File: config.mk
export PLATFORM = ihp-sg13g2
export DESIGN_NAME = dive_command_sequencer
export DESIGN_NICKNAME = d
export VERILOG_FILES = /design/src/rtl/dive_command_sequencer.sv
export SDC_FILE = /design/constraint.sdc
export NUM_CORES = 1
export LEC_CHECK = 0
export BUFFER_PORTS_ARGS = -buffer_cell sg13g2_buf_2
export CORE_ASPECT_RATIO = 0.6
export CORE_MARGIN = 22
export CORE_UTILIZATION = 60
export DETAILED_ROUTE_END_ITERATION = 10
export GPL_TIMING_DRIVEN = 0
export HOLD_SLACK_MARGIN = 0.1
export PLACE_DENSITY = 0.8
export SYNTH_ARGS = -nofsm -noshare
export SYNTH_HDL_FRONTEND = slang
export SYNTH_SLANG_ARGS = --single-unit
File: constraint.sdc
create_clock -name clk -period 3.4 [get_ports clk]
set_clock_uncertainty 0.2 [all_clocks]
set_input_delay 0.34 -clock clk [delete_from_list [all_inputs] [get_ports clk]]
set_output_delay 0.34 -clock clk [all_outputs]
set_load 0.005 [all_outputs]
File: src/rtl/dive_command_sequencer.sv
// dive_command_sequencer: parses "forward|up|down N" ASCII lines into
// one-cycle solver commands, preceded by a clear command.
// Ports: clk, reset (async, active-high)
//        in_valid/in_ready/in_data/in_last : byte stream input
//        cmd_enable/cmd_direction/cmd_value : solver command (registered)
//        done, error : sticky status flags
module dive_command_sequencer #(
   parameter int VALUE_WIDTH = 32
) (
   input  logic                   clk,
   input  logic                   reset,
   input  logic                   in_valid,
   output logic                   in_ready,
   input  logic [7:0]             in_data,
   input  logic                   in_last,
   output logic                   cmd_enable,
   output logic [1:0]             cmd_direction,
   output logic [VALUE_WIDTH-1:0] cmd_value,
   output logic                   done,
   output logic                   error
);

   typedef enum logic [2:0] {
      S_INIT, S_LINE, S_WORD, S_NUM, S_ISSUE, S_ERR, S_DONE
   } state_t;

   state_t                 r_state, w_nx_state;
   logic [1:0]             r_dir, w_nx_dir;
   logic [VALUE_WIDTH-1:0] r_acc, w_nx_acc;
   logic                   r_have, w_nx_have;
   logic                   r_last, w_nx_last;
   logic                   r_ready, w_nx_ready;
   logic                   r_en, w_nx_en;
   logic [1:0]             r_cdir, w_nx_cdir;
   logic [VALUE_WIDTH-1:0] r_cval, w_nx_cval;
   logic                   r_done, r_err;

   logic                   w_xfer;
   logic                   w_is_digit;
   logic                   w_is_lower;
   logic                   w_is_lf;
   logic                   w_is_cr;
   logic [VALUE_WIDTH-1:0] w_acc_dig;

   assign w_xfer     = in_valid & r_ready;
   assign w_is_digit = (in_data >= 8'h30) && (in_data <= 8'h39);
   assign w_is_lower = (in_data >= 8'h61) && (in_data <= 8'h7a);
   assign w_is_lf    = (in_data == 8'h0a);
   assign w_is_cr    = (in_data == 8'h0d);
   // acc*10 + digit, wrapping at the register width
   assign w_acc_dig  = (r_acc << 3) + (r_acc << 1)
                     + {{(VALUE_WIDTH-4){1'b0}}, in_data[3:0]};

   always_comb begin
      w_nx_state = r_state;
      w_nx_dir   = r_dir;
      w_nx_acc   = r_acc;
      w_nx_have  = r_have;
      w_nx_last  = r_last;
      w_nx_en    = 1'b0;
      w_nx_cdir  = r_cdir;
      w_nx_cval  = r_cval;
      unique case (r_state)
         S_INIT: begin
            w_nx_state = S_LINE;
            w_nx_en    = 1'b1;
            w_nx_cdir  = 2'b11;
            w_nx_cval  = '0;
            w_nx_last  = 1'b0;
         end
         S_LINE: begin
            if (w_xfer) begin
               if (in_data == 8'h66 || in_data == 8'h75 ||
                   in_data == 8'h64) begin
                  w_nx_dir   = (in_data == 8'h66) ? 2'b00 :
                               (in_data == 8'h75) ? 2'b01 : 2'b10;
                  w_nx_state = in_last ? S_DONE : S_WORD;
               end else if (w_is_lf || w_is_cr) begin
                  if (in_last) w_nx_state = S_DONE;
               end else begin
                  w_nx_state = S_ERR;
                  w_nx_last  = in_last;
               end
            end
         end
         S_WORD: begin
            if (w_xfer) begin
               if (in_last) begin
                  w_nx_state = S_ERR;
                  w_nx_last  = 1'b1;
               end else if (in_data == 8'h20) begin
                  w_nx_acc   = '0;
                  w_nx_have  = 1'b0;
                  w_nx_state = S_NUM;
               end else if (!w_is_lower) begin
                  w_nx_state = S_ERR;
               end
            end
         end
         S_NUM: begin
            if (w_xfer) begin
               if (w_is_digit) begin
                  w_nx_acc  = w_acc_dig;
                  w_nx_have = 1'b1;
               end
               if (!(w_is_digit || w_is_cr || w_is_lf)) begin
                  w_nx_state = S_ERR;
                  w_nx_last  = in_last;
               end else if (in_last || w_is_lf) begin
                  // line terminator (or end of stream) closes the number
                  if (r_have || w_is_digit) begin
                     w_nx_state = S_ISSUE;
                     w_nx_en    = 1'b1;
                     w_nx_cdir  = r_dir;
                     w_nx_cval  = w_is_digit ? w_acc_dig : r_acc;
                  end else begin
                     w_nx_state = S_ERR;
                  end
                  w_nx_last = in_last;
               end
            end
         end
         S_ISSUE: begin
            w_nx_have  = 1'b0;
            w_nx_state = r_last ? S_DONE : S_LINE;
         end
         S_ERR: begin
            if (r_last || (w_xfer && in_last))
               w_nx_state = S_DONE;
         end
         S_DONE: w_nx_state = S_DONE;
         default: w_nx_state = S_INIT;
      endcase
   end

   // ERROR with a pending last byte drains nothing more
   assign w_nx_ready = (w_nx_state == S_LINE) || (w_nx_state == S_WORD) ||
                       (w_nx_state == S_NUM) ||
                       ((w_nx_state == S_ERR) && !w_nx_last);

   always_ff @(posedge clk or posedge reset) begin
      if (reset) begin
         r_state <= S_INIT;
         r_dir   <= '0;
         r_acc   <= '0;
         r_have  <= 1'b0;
         r_last  <= 1'b0;
         r_ready <= 1'b0;
         r_en    <= 1'b0;
         r_cdir  <= '0;
         r_cval  <= '0;
         r_done  <= 1'b0;
         r_err   <= 1'b0;
      end else begin
         r_state <= w_nx_state;
         r_dir   <= w_nx_dir;
         r_acc   <= w_nx_acc;
         r_have  <= w_nx_have;
         r_last  <= w_nx_last;
         r_ready <= w_nx_ready;
         r_en    <= w_nx_en;
         r_cdir  <= w_nx_cdir;
         r_cval  <= w_nx_cval;
         r_done  <= (w_nx_state == S_DONE);
         r_err   <= r_err | (w_nx_state == S_ERR);
      end
   end

   assign in_ready      = r_ready;
   assign cmd_enable    = r_en;
   assign cmd_direction = r_cdir;
   assign cmd_value     = r_cval;
   assign done          = r_done;
   assign error         = r_err;

endmodule

==> flow_summary.json, run 1 <==
{
  "outcome": "finished, violations left",
  "violations": "fanout limit",
  "crit_chain": "buf_2 -> buf_1 -> buf_2 -> buf_1 -> a22oi_1 -> o21ai_1 -> nand3b_1 -> o21ai_1 -> a221oi_1 -> o21ai_1 -> o21ai_1 -> a21oi_1 -> o21ai_1 -> a221oi_1 -> buf_2 -> mux2_1 -> a221oi_1",
  "die-area_um2": 37500,
  "routabilityCongestion": 0.518,
  "via_per_inst": 6.73,
  "crit_type": "reg -> reg",
  "drive_above_1_share": 0.0857,
  "ir_drop_mv": 6.19,
  "die_y_um": 159,
  "antenna_found_initial": 0,
  "wl_metal2_um": 14800,
  "syn_nets": 1074,
  "p_sw_frac": 0.327,
  "synth.ff_latch_count": 77,
  "ant_nets": 0,
  "synthDominantCellAreaShare": 0.285,
  "cp_max_fo": 8,
  "power_leakage_nw": 504,
  "reg2reg_slack_ns": 0.09,
  "die_w_um": 236,
  "finalCriticalPeriod_ns": 3.31,
  "io_pins": 50,
  "insertedDiodeCount": 0,
  "fin_crit_sh": 0.974,
  "htreeDepth": 4,
  "portBuffers": 44,
  "maxCapViolCount": 0,
  "p_switching_mw": 1.34,
  "gr-total-overflow": 0,
  "nNetsFinal": 1224,
  "rows": 30,
  "path_buf_inv": 5,
  "wl_per_cell_um": 28.3,
  "route.metal3.wl_um": 17300,
  "setup_viol": 0,
  "cpPeakStageDelay_ns": 0.24,
  "fin_util": 0.693,
  "p_seq_frac": 0.359,
  "dr_wl_metal4_um": 2210,
  "p_int_mw": 2.75,
  "syn_area_um2": 13200,
  "grt_setup_unrepaired": "false",
  "power_density_nw_per_um2": 272,
  "fp.coreArea_um2": 21700,
  "cts_made_buffers": 17,
  "insertion_delay_ns": 0.30,
  "critPathArrivalTime_ns": 3.25,
  "dr.first_iter.drc_count": 665,
  "worst_setup_path_end_kind": "flip-flop",
  "crit_family": "compound AO/OA/AOI/OAI gates",
  "grt_max_degree": 17,
  "power_mw": 4.09,
  "start_util": 0.609,
  "grt_pass1_vias": 7887,
  "grt_usage": 0.119,
  "clkPwrFrac": 0.250,
  "timing.slew.headroom": 0.828,
  "slew_viol_final": 0,
  "synth_top_area_cell": "dfrbpq_1",
  "yosysWarnings": 1,
  "areaGrowthSynthToFinish_pct": 13.8,
  "ys_types": 35,
  "worst_slew_pin_slew_ns": 0.432,
  "holdWs_ns": 0.103,
  "seq_area_frac_synth": 0.285,
  "vias": 8162,
  "hpwl_um": 27200,
  "fanout_violations": 1,
  "final_hold_viol_count": 0,
  "nWellTaps": 0,
  "fin_tns_setup_ns": 0,
  "cts_tree": "done",
  "synthCells": 1062,
  "clock-sinks": 77,
  "timing.fmax_mhz": 302,
  "pwr-share-comb": 0.391,
  "drc": 0,
  "hold_class": "reg -> reg",
  "cpMaxStageDelayCell": "o21ai_1",
  "crit_top_cell": "o21ai_1",
  "cp-start-kind": "flip-flop",
  "grt_pass1_wl_um": 52500,
  "cts_root_buffer": "buf_8",
  "worstPathRequired_ns": 3.34,
  "wirelength_um": 34300,
  "dr.pass1.iters": 5,
  "syn_avg_cell_area_um2": 12.5,
  "synth_area_leaders": "dfrbpq_1 29%, o21ai_1 8.5%, nand2_1 7.5%",
  "cts_buffer_depth": 2,
  "clkTransAtPathRegs_ns": 0.03
}
power groups by stage:
stage | clock network, mW | logic (mW) | registers [mW]
4_1_cts | 1.03 | 1.55 | 1.47
3_3_place_gp | 0 | 1.43 | 1.48
3_5_place_dp | 0 | 1.53 | 1.48
2_1_floorplan | 0 | 1.10 | 1.47
6_report | 1.02 | 1.60 | 1.47
5_1_grt | 1.06 | 1.73 | 1.48
state kept, by name, summed over array words and instances, names as in the netlist, 2 cells and up:
name / cells
cmd_value: 32
r_dir: 2
cmd_direction: 2
r_state: 3
r_acc: 32
layer usage:
| layer | vias up | track usage | share of wire |
|---|---|---|---|
| Metal4 | 6 | 0.00383 | 0.064 |
| Metal2 | 3752 | 0.258 | 0.43 |
| Metal1 | 3952 | - | - |
| Metal5 | - | 0.000185 | 0.0012 |
| Metal3 | 452 | 0.217 | 0.50 |
stage by stage:
step | cell area (um^2) | setup slack, ns | std cells
floorplan | 13200 | 0.845 | 1062
global placement | 13600 | 0.368 | 1106
detailed placement | 14200 | 0.122 | 1190
CTS | 15000 | 0.157 | 1212
global route | 15100 | 0.00794 | 1213
finish | 15100 | 0.0898 | 1213
worst reg2reg max path, delay by kind of cell (launching register included):
kind / cells / stage delay, ns
compound gates: 10 / 1.65
buf+inv: 5 / 0.78
flops: 1 / 0.21
mux: 1 / 0.18
simple gates: 1 / 0.13
what timing repair did:
item,4_1_cts,5_1_grt
setup endpoints to repair,0,7
setup buffers,0,1
resized for setup,0,2
hold buffers,2,0
hold endpoints to repair,3,0
cells in the mapped netlist:
library cell and count:
buf_1 65, buf_8 3, buf_16 1, nor2_1 98
nor2b_1 32, inv_1 53, a21o_1 22, mux2_1 41
nand2b_1 32, and4_1 1, a21oi_2 4, nand2_1 136
and2_1 27, a221oi_1 19, buf_4 7, nor3_1 31
nand3b_1 6, buf_2 18, nor2_2 2, and3_1 4
a21oi_1 93, and3_2 1, o21ai_1 124, a22oi_1 30
or3_1 5, dfrbpq_1 77, nor4_1 7, or4_1 1
nand4_1 6, nor4_2 2, nor2b_2 2, nand3_1 23
xor2_1 26, xnor2_1 44, or2_1 19
layout make-up:
cell class | instances | area, um^2
Timing Repair Buffer | 131 | 1050
Buffer | 94 | 853
Multi-Input combinational cell | 838 | 8320
Fill cell | 1090 | 6660
Sequential cell | 77 | 3770
Clock buffer | 17 | 749
Inverter | 53 | 288
Clock inverter | 3 | 16.3
final timing paths:
kind                                       to  startpoint  cells past startpoint
worst max-delay path            cmd_value[31]   r_acc[10]                     17
worst min-delay path                    error       error                      1
worst max register to register  cmd_value[31]   r_acc[10]                     17
worst min register to register          error       error                      1
max in group asynchronous       cmd_value[19]       reset                      6
min in group asynchronous           r_acc[12]       reset                      4
logic make-up (layout without fill, tap and decap cells):
| family | after synthesis | in the layout | share of synthesized area |
|---|---|---|---|
| muxes | 41 | 41 | 0.0562 |
| AOI/OAI and AO/OA | 292 | 292 | 0.220 |
| buffers and inverters | 147 | 298 | 0.0863 |
| DFF | 77 | 77 | 0.285 |
| and+or+nand+nor | 435 | 435 | 0.276 |
| xor gates and xnor gates | 70 | 70 | 0.0768 |
cells in the final DEF (no fill, tap or decap), types with 7 or more instances in the layout:
cell	n
buf_1	148
nand2_1	135
o21ai_1	124
nor2_1	98
a21oi_1	93
dfrbpq_1	77
buf_2	64
inv_1	56
xnor2_1	44
mux2_1	41
nor2b_1	32
nand2b_1	32
nor3_1	31
a22oi_1	30
and2_1	27
xor2_1	26
nand3_1	23
a21o_1	22
or2_1	19
a221oi_1	19
buf_16	17
buf_4	7
nor4_1	7
Note: power is estimated with default switching activity, not from simulation.
==> run 2: changes to the inputs <==
- CORE_UTILIZATION: 60 -> 63
- PLACE_DENSITY: 0.8 -> 0.83
- SLEW_MARGIN: not set -> 0
==> run 2 against run 1 <==
The flow still finishes with violations (fanout limit). Clock power is essentially flat. Combinational power is essentially flat. Non-clock buffer count rose by 2. Utilization is 4.4 points higher. Largest cell class unchanged.
==> flow_summary.json, run 2 (synthesized netlist as in run 1, its figures left out) <==
{
  "outcome": "finished, violations left",
  "violations": "fanout limit",
  "ir_drop_mv": 5.25,
  "clock-sinks": 77,
  "timing.slew.headroom": 0.830,
  "crit_type": "reg -> reg",
  "critPathArrivalTime_ns": 3.29,
  "multiInputGateArea_um2": 8320,
  "portBuffers": 44,
  "vias": 8373,
  "insertion_delay_ns": 0.30,
  "cp-start-kind": "flip-flop",
  "wirelength_um": 34600,
  "final_cell_mix": "148 x buf_1, 136 x nand2_1, 124 x o21ai_1",
  "insertedDiodeCount": 0,
  "hpwl_um": 26800,
  "rows": 29,
  "clkTransAtPathRegs_ns": 0.03,
  "cts_made_buffers": 17,
  "start_util": 0.646,
  "regArea_um2": 3770,
  "dpl-instance-area_um2": 14200,
  "final_common_cell": "buf_1",
  "timing.fmax_mhz": 302,
  "power_density_nw_per_um2": 274,
  "cpPeakStageDelay_ns": 0.26,
  "reg2reg_slack_ns": 0.08,
  "fin_area_um2": 15100,
  "crit_family": "compound AO/OA/AOI/OAI gates",
  "fin_tns_setup_ns": 0,
  "grt_usage": 0.127,
  "slew_viol_final": 0,
  "grt_max_degree": 17,
  "grt_pass1_vias": 8173,
  "die_w_um": 231,
  "crit_chain": "buf_4 -> buf_1 -> buf_2 -> buf_2 -> buf_4 -> buf_1 -> nand2_1 -> nand2_1 -> a221oi_1 -> and3_2 -> a221oi_1 -> nor2_1 -> a21oi_2 -> o21ai_1 -> a21oi_2 -> mux2_1 -> a21oi_1 -> nand4_1 -> nand2_1",
  "grt_pass1_wl_um": 53700,
  "dr.first_iter.drc_count": 744,
  "final_hold_viol_count": 0,
  "power_leakage_nw": 429,
  "crit_top_cell": "nand2_1",
  "die-area_um2": 36100,
  "io_pins": 50,
  "htreeDepth": 4,
  "setup_viol": 0,
  "areaGrowthSynthToFinish_pct": 14.0,
  "fin_util": 0.737,
  "nNetsFinal": 1226,
  "cts_root_buffer": "buf_8",
  "worst_setup_path_end_kind": "flip-flop",
  "hold_class": "reg -> reg",
  "cpMaxStageDelayCell": "a221oi_1",
  "dr.pass1.iters": 5,
  "cts_tree": "done",
  "cts_buffer_depth": 2,
  "antenna_found_initial": 0,
  "fanout_violations": 1,
  "maxCapViolCount": 0,
  "filler_cell_count": 967,
  "worstPathRequired_ns": 3.38,
  "die_y_um": 156,
  "holdWs_ns": 0.103,
  "gr-total-overflow": 0,
  "path_buf_inv": 6,
  "ant_nets": 0,
  "worst_slew_pin_slew_ns": 0.426,
  "drive_above_1_share": 0.0864,
  "cp_max_fo": 8,
  "finalCriticalPeriod_ns": 3.32,
  "routabilityCongestion": 0.513,
  "nWellTaps": 0,
  "power_mw": 4.13,
  "wl_per_cell_um": 28.5,
  "fp.coreArea_um2": 20500,
  "fin_crit_sh": 0.975,
  "via_per_inst": 6.89,
  "drc": 0
}
## run 2: metrics by stage
stage | instances | setup WS (ns)
global route | 1215 | -0.0221
detailed placement | 1189 | 0.0867
floorplan | 1062 | 0.845
finish | 1215 | 0.0847
CTS | 1212 | 0.0861
global placement | 1106 | 0.348
## run 2: worst paths after layout
check / startpoint / endpoint / cells past startpoint
worst min-delay path: cmd_value[26] / cmd_value[26] / 2
max in group asynchronous: reset / cmd_direction[1] / 6
worst max-delay path: r_acc[7] / cmd_value[24] / 19
min in group asynchronous: reset / r_acc[29] / 3
worst max register to register: r_acc[7] / cmd_value[24] / 19
worst min register to register: cmd_value[26] / cmd_value[26] / 2
## run 2: worst register-to-register path, stage delays in order, from the launching register on
cell and delay (ns):
dfrbpq_1 0.18, buf_4 0.10, buf_1 0.17, buf_2 0.14, buf_2 0.14, buf_4 0.12
buf_1 0.16, nand2_1 0.12, nand2_1 0.08, a221oi_1 0.19, and3_2 0.19, a221oi_1 0.26
nor2_1 0.16, a21oi_2 0.17, o21ai_1 0.12, a21oi_2 0.16, mux2_1 0.20, a21oi_1 0.13
nand4_1 0.15, nand2_1 0.05
## run 2: final cells by class
cell class | count | share of cell area
Buffer | 94 | 0.0565
Clock buffer | 17 | 0.0497
Clock inverter | 3 | 0.00108
Inverter | 53 | 0.0191
Multi-Input combinational cell | 838 | 0.552
Sequential cell | 77 | 0.250
Timing Repair Buffer | 133 | 0.0715
## run 2: timing repair
item                                    4_1_cts  5_1_grt
hold buffers                                  3        0
setup buffers                                 0        3
gates resized for setup                       0        3
endpoints found under the hold margin         4        0
endpoints found under the setup margin        0        7
## run 2: per-layer routing
metal   up-vias  global-route usage  routed length (um)
Metal5        -            0.000474                 232
Metal3      506               0.230               17200
Metal1     3961                   -                   -
Metal2     3874               0.277               14700
Metal4       32             0.00663                2430
## run 2: power by group
part / switching (mW) / total (mW) / internal, mW
sequential: 0.0547 / 1.47 / 1.42
clock: 0.326 / 1.03 / 0.706
combinational: 0.994 / 1.62 / 0.627
==> run 3: changes to the inputs <==
- RECOVER_POWER: not set -> 25
==> run 3 against run 2 <==
The flow still finishes with violations (fanout limit). Critical path depth did not move. First-iteration DRC count rose by 11%. Worst hold slack barely moved. Clock power barely moved. Non-clock buffer count did not move. Fmax rose by 1.1%. Flip-flop and latch count did not move. Utilization fell by 0.20 points. Sequential share of layout area rose by 0.069 points. Final area fell by 0.28%. Register-to-register slack improved by 0.04 ns. Wire length rose by 0.22%. Critical endpoint unchanged.
==> flow_summary.json, run 3 (synthesized netlist as in run 1, its figures left out) <==
{
  "outcome": "finished, violations left",
  "multiInputGateArea_um2": 8320,
  "fin_util": 0.735,
  "htreeDepth": 4,
  "vias": 8373,
  "fanout_violations": 1,
  "ir_drop_mv": 5.28,
  "rows": 29,
  "hpwl_um": 26800,
  "cp-start-kind": "flip-flop",
  "portBuffers": 44,
  "cts_root_buffer": "buf_8",
  "dp_cells": 1189,
  "insertedDiodeCount": 0,
  "r2r_end": "cmd_value[24]",
  "nNetsFinal": 1226,
  "routabilityCongestion": 0.513,
  "violations": "fanout limit",
  "cp-startpoint": "r_acc[7]",
  "grt_usage": 0.127,
  "crit_type": "reg -> reg",
  "die_y_um": 156,
  "fin_crit_sh": 0.964,
  "critPathCapture": "cmd_value[24]",
  "grt_pass1_wl_um": 53700,
  "hold_class": "reg -> reg",
  "io_pins": 50,
  "cts_tree": "done",
  "insertion_delay_ns": 0.30,
  "wl_per_cell_um": 28.5,
  "clkTransAtPathRegs_ns": 0.03,
  "final_common_cell": "buf_1",
  "cts_buffer_depth": 2,
  "die_w_um": 231,
  "clock-sinks": 77,
  "ant_nets": 0,
  "filler_cell_count": 978,
  "reg2reg_slack_ns": 0.12,
  "regArea_um2": 3770,
  "stdcell_count": 1215,
  "timing.fmax_mhz": 305,
  "wirelength_um": 34700,
  "place_ws_ns": 0.0867,
  "worst_slew_pin_slew_ns": 0.426,
  "setup_viol": 0,
  "drc": 0,
  "critPathArrivalTime_ns": 3.26,
  "finalCriticalPeriod_ns": 3.28,
  "grt_pass1_vias": 8173,
  "worstPathRequired_ns": 3.38,
  "holdPathStages": 2,
  "cp_max_fo": 8,
  "gr-total-overflow": 0,
  "cts_made_buffers": 17,
  "worst_setup_path_end_kind": "flip-flop",
  "maxCapViolCount": 0,
  "fp.coreArea_um2": 20500,
  "slew_viol_final": 0,
  "start_util": 0.646,
  "reg2reg_from": "r_acc[7]",
  "nWellTaps": 0,
  "grt_max_degree": 17,
  "reg2reg_depth": 19,
  "power_density_nw_per_um2": 274,
  "final_cell_mix": "171 x buf_1, 136 x nand2_1, 124 x o21ai_1",
  "antenna_found_initial": 0,
  "dr.first_iter.drc_count": 828,
  "via_per_inst": 6.89,
  "final_hold_viol_count": 0,
  "dr.pass1.iters": 5,
  "timing.slew.headroom": 0.830,
  "power_leakage_nw": 429,
  "areaGrowthSynthToFinish_pct": 13.7,
  "drive_above_1_share": 0.0675,
  "layout_setup_ws_ns": 0.122,
  "die-area_um2": 36100
}
==> run 3: what timing repair did <==
item / CTS / global route
setup endpoints to repair: 0 / 7
endpoints found under the hold margin: 4 / 0
gates resized for setup: 0 / 3
setup buffers: 0 / 3
hold buffers: 3 / 0
==> run 3: per-layer routing <==
metal,routed length (um),global-route usage,share of wire
Metal2,14800,0.277,0.43
Metal3,17200,0.230,0.50
Metal4,2340,0.00663,0.067
Metal5,335,0.000474,0.0097
==> run 3: worst min path at each step <==
stage	start	endpoint	slack, ns
global placement	error	error	0.07
global route	cmd_value[6]	cmd_value[6]	0.12
floorplan	r_acc[31]	r_acc[31]	0.06
detailed placement	cmd_value[30]	cmd_value[30]	0.08
finish	cmd_value[26]	cmd_value[26]	0.10
CTS	cmd_direction[0]	cmd_direction[0]	0.11
==> run 3: where the power goes <==
part | internal, mW | switching, mW
clock | 0.706 | 0.329
combinational | 0.619 | 0.992
sequential | 1.42 | 0.0540
==> run 3: metrics by stage <==
| stage | hold WS (ns) | instance area [um^2] | power (mW) | TNS [ns] |
|---|---|---|---|---|
| 2_1_floorplan | 0.0633 | 13200 | 2.57 | 0 |
| 3_3_place_gp | 0.0717 | 13600 | 2.91 | 0 |
| 3_5_place_dp | 0.0802 | 14200 | 3.02 | 0 |
| 4_1_cts | 0.105 | 15000 | 4.06 | 0 |
| 5_1_grt | 0.122 | 15000 | 4.30 | -0.0221 |
| 6_report | 0.102 | 15000 | 4.12 | 0 |
==> run 3: area by class of cell <==
cell class                 count  area share
clock buffer                  17      0.0498
sequential                    77       0.251
inverter                      53      0.0192
multi-input combinational    838       0.554
clock inverter                 3     0.00109
timing repair buffer         133      0.0689
buffer                        94      0.0567
==> run 3: critical path, stage by stage, from the launching register on <==
cell and delay [ns]:
dfrbpq_1 0.18, buf_4 0.10, buf_1 0.16, buf_2 0.13
buf_2 0.14, buf_4 0.13, buf_1 0.16, nand2_1 0.12
nand2_1 0.08, a221oi_1 0.18, and3_2 0.19, a221oi_1 0.26
nor2_1 0.15, a21oi_2 0.17, o21ai_1 0.12, a21oi_2 0.16
mux2_1 0.20, a21oi_1 0.14, nand4_1 0.15, nand2_1 0.05
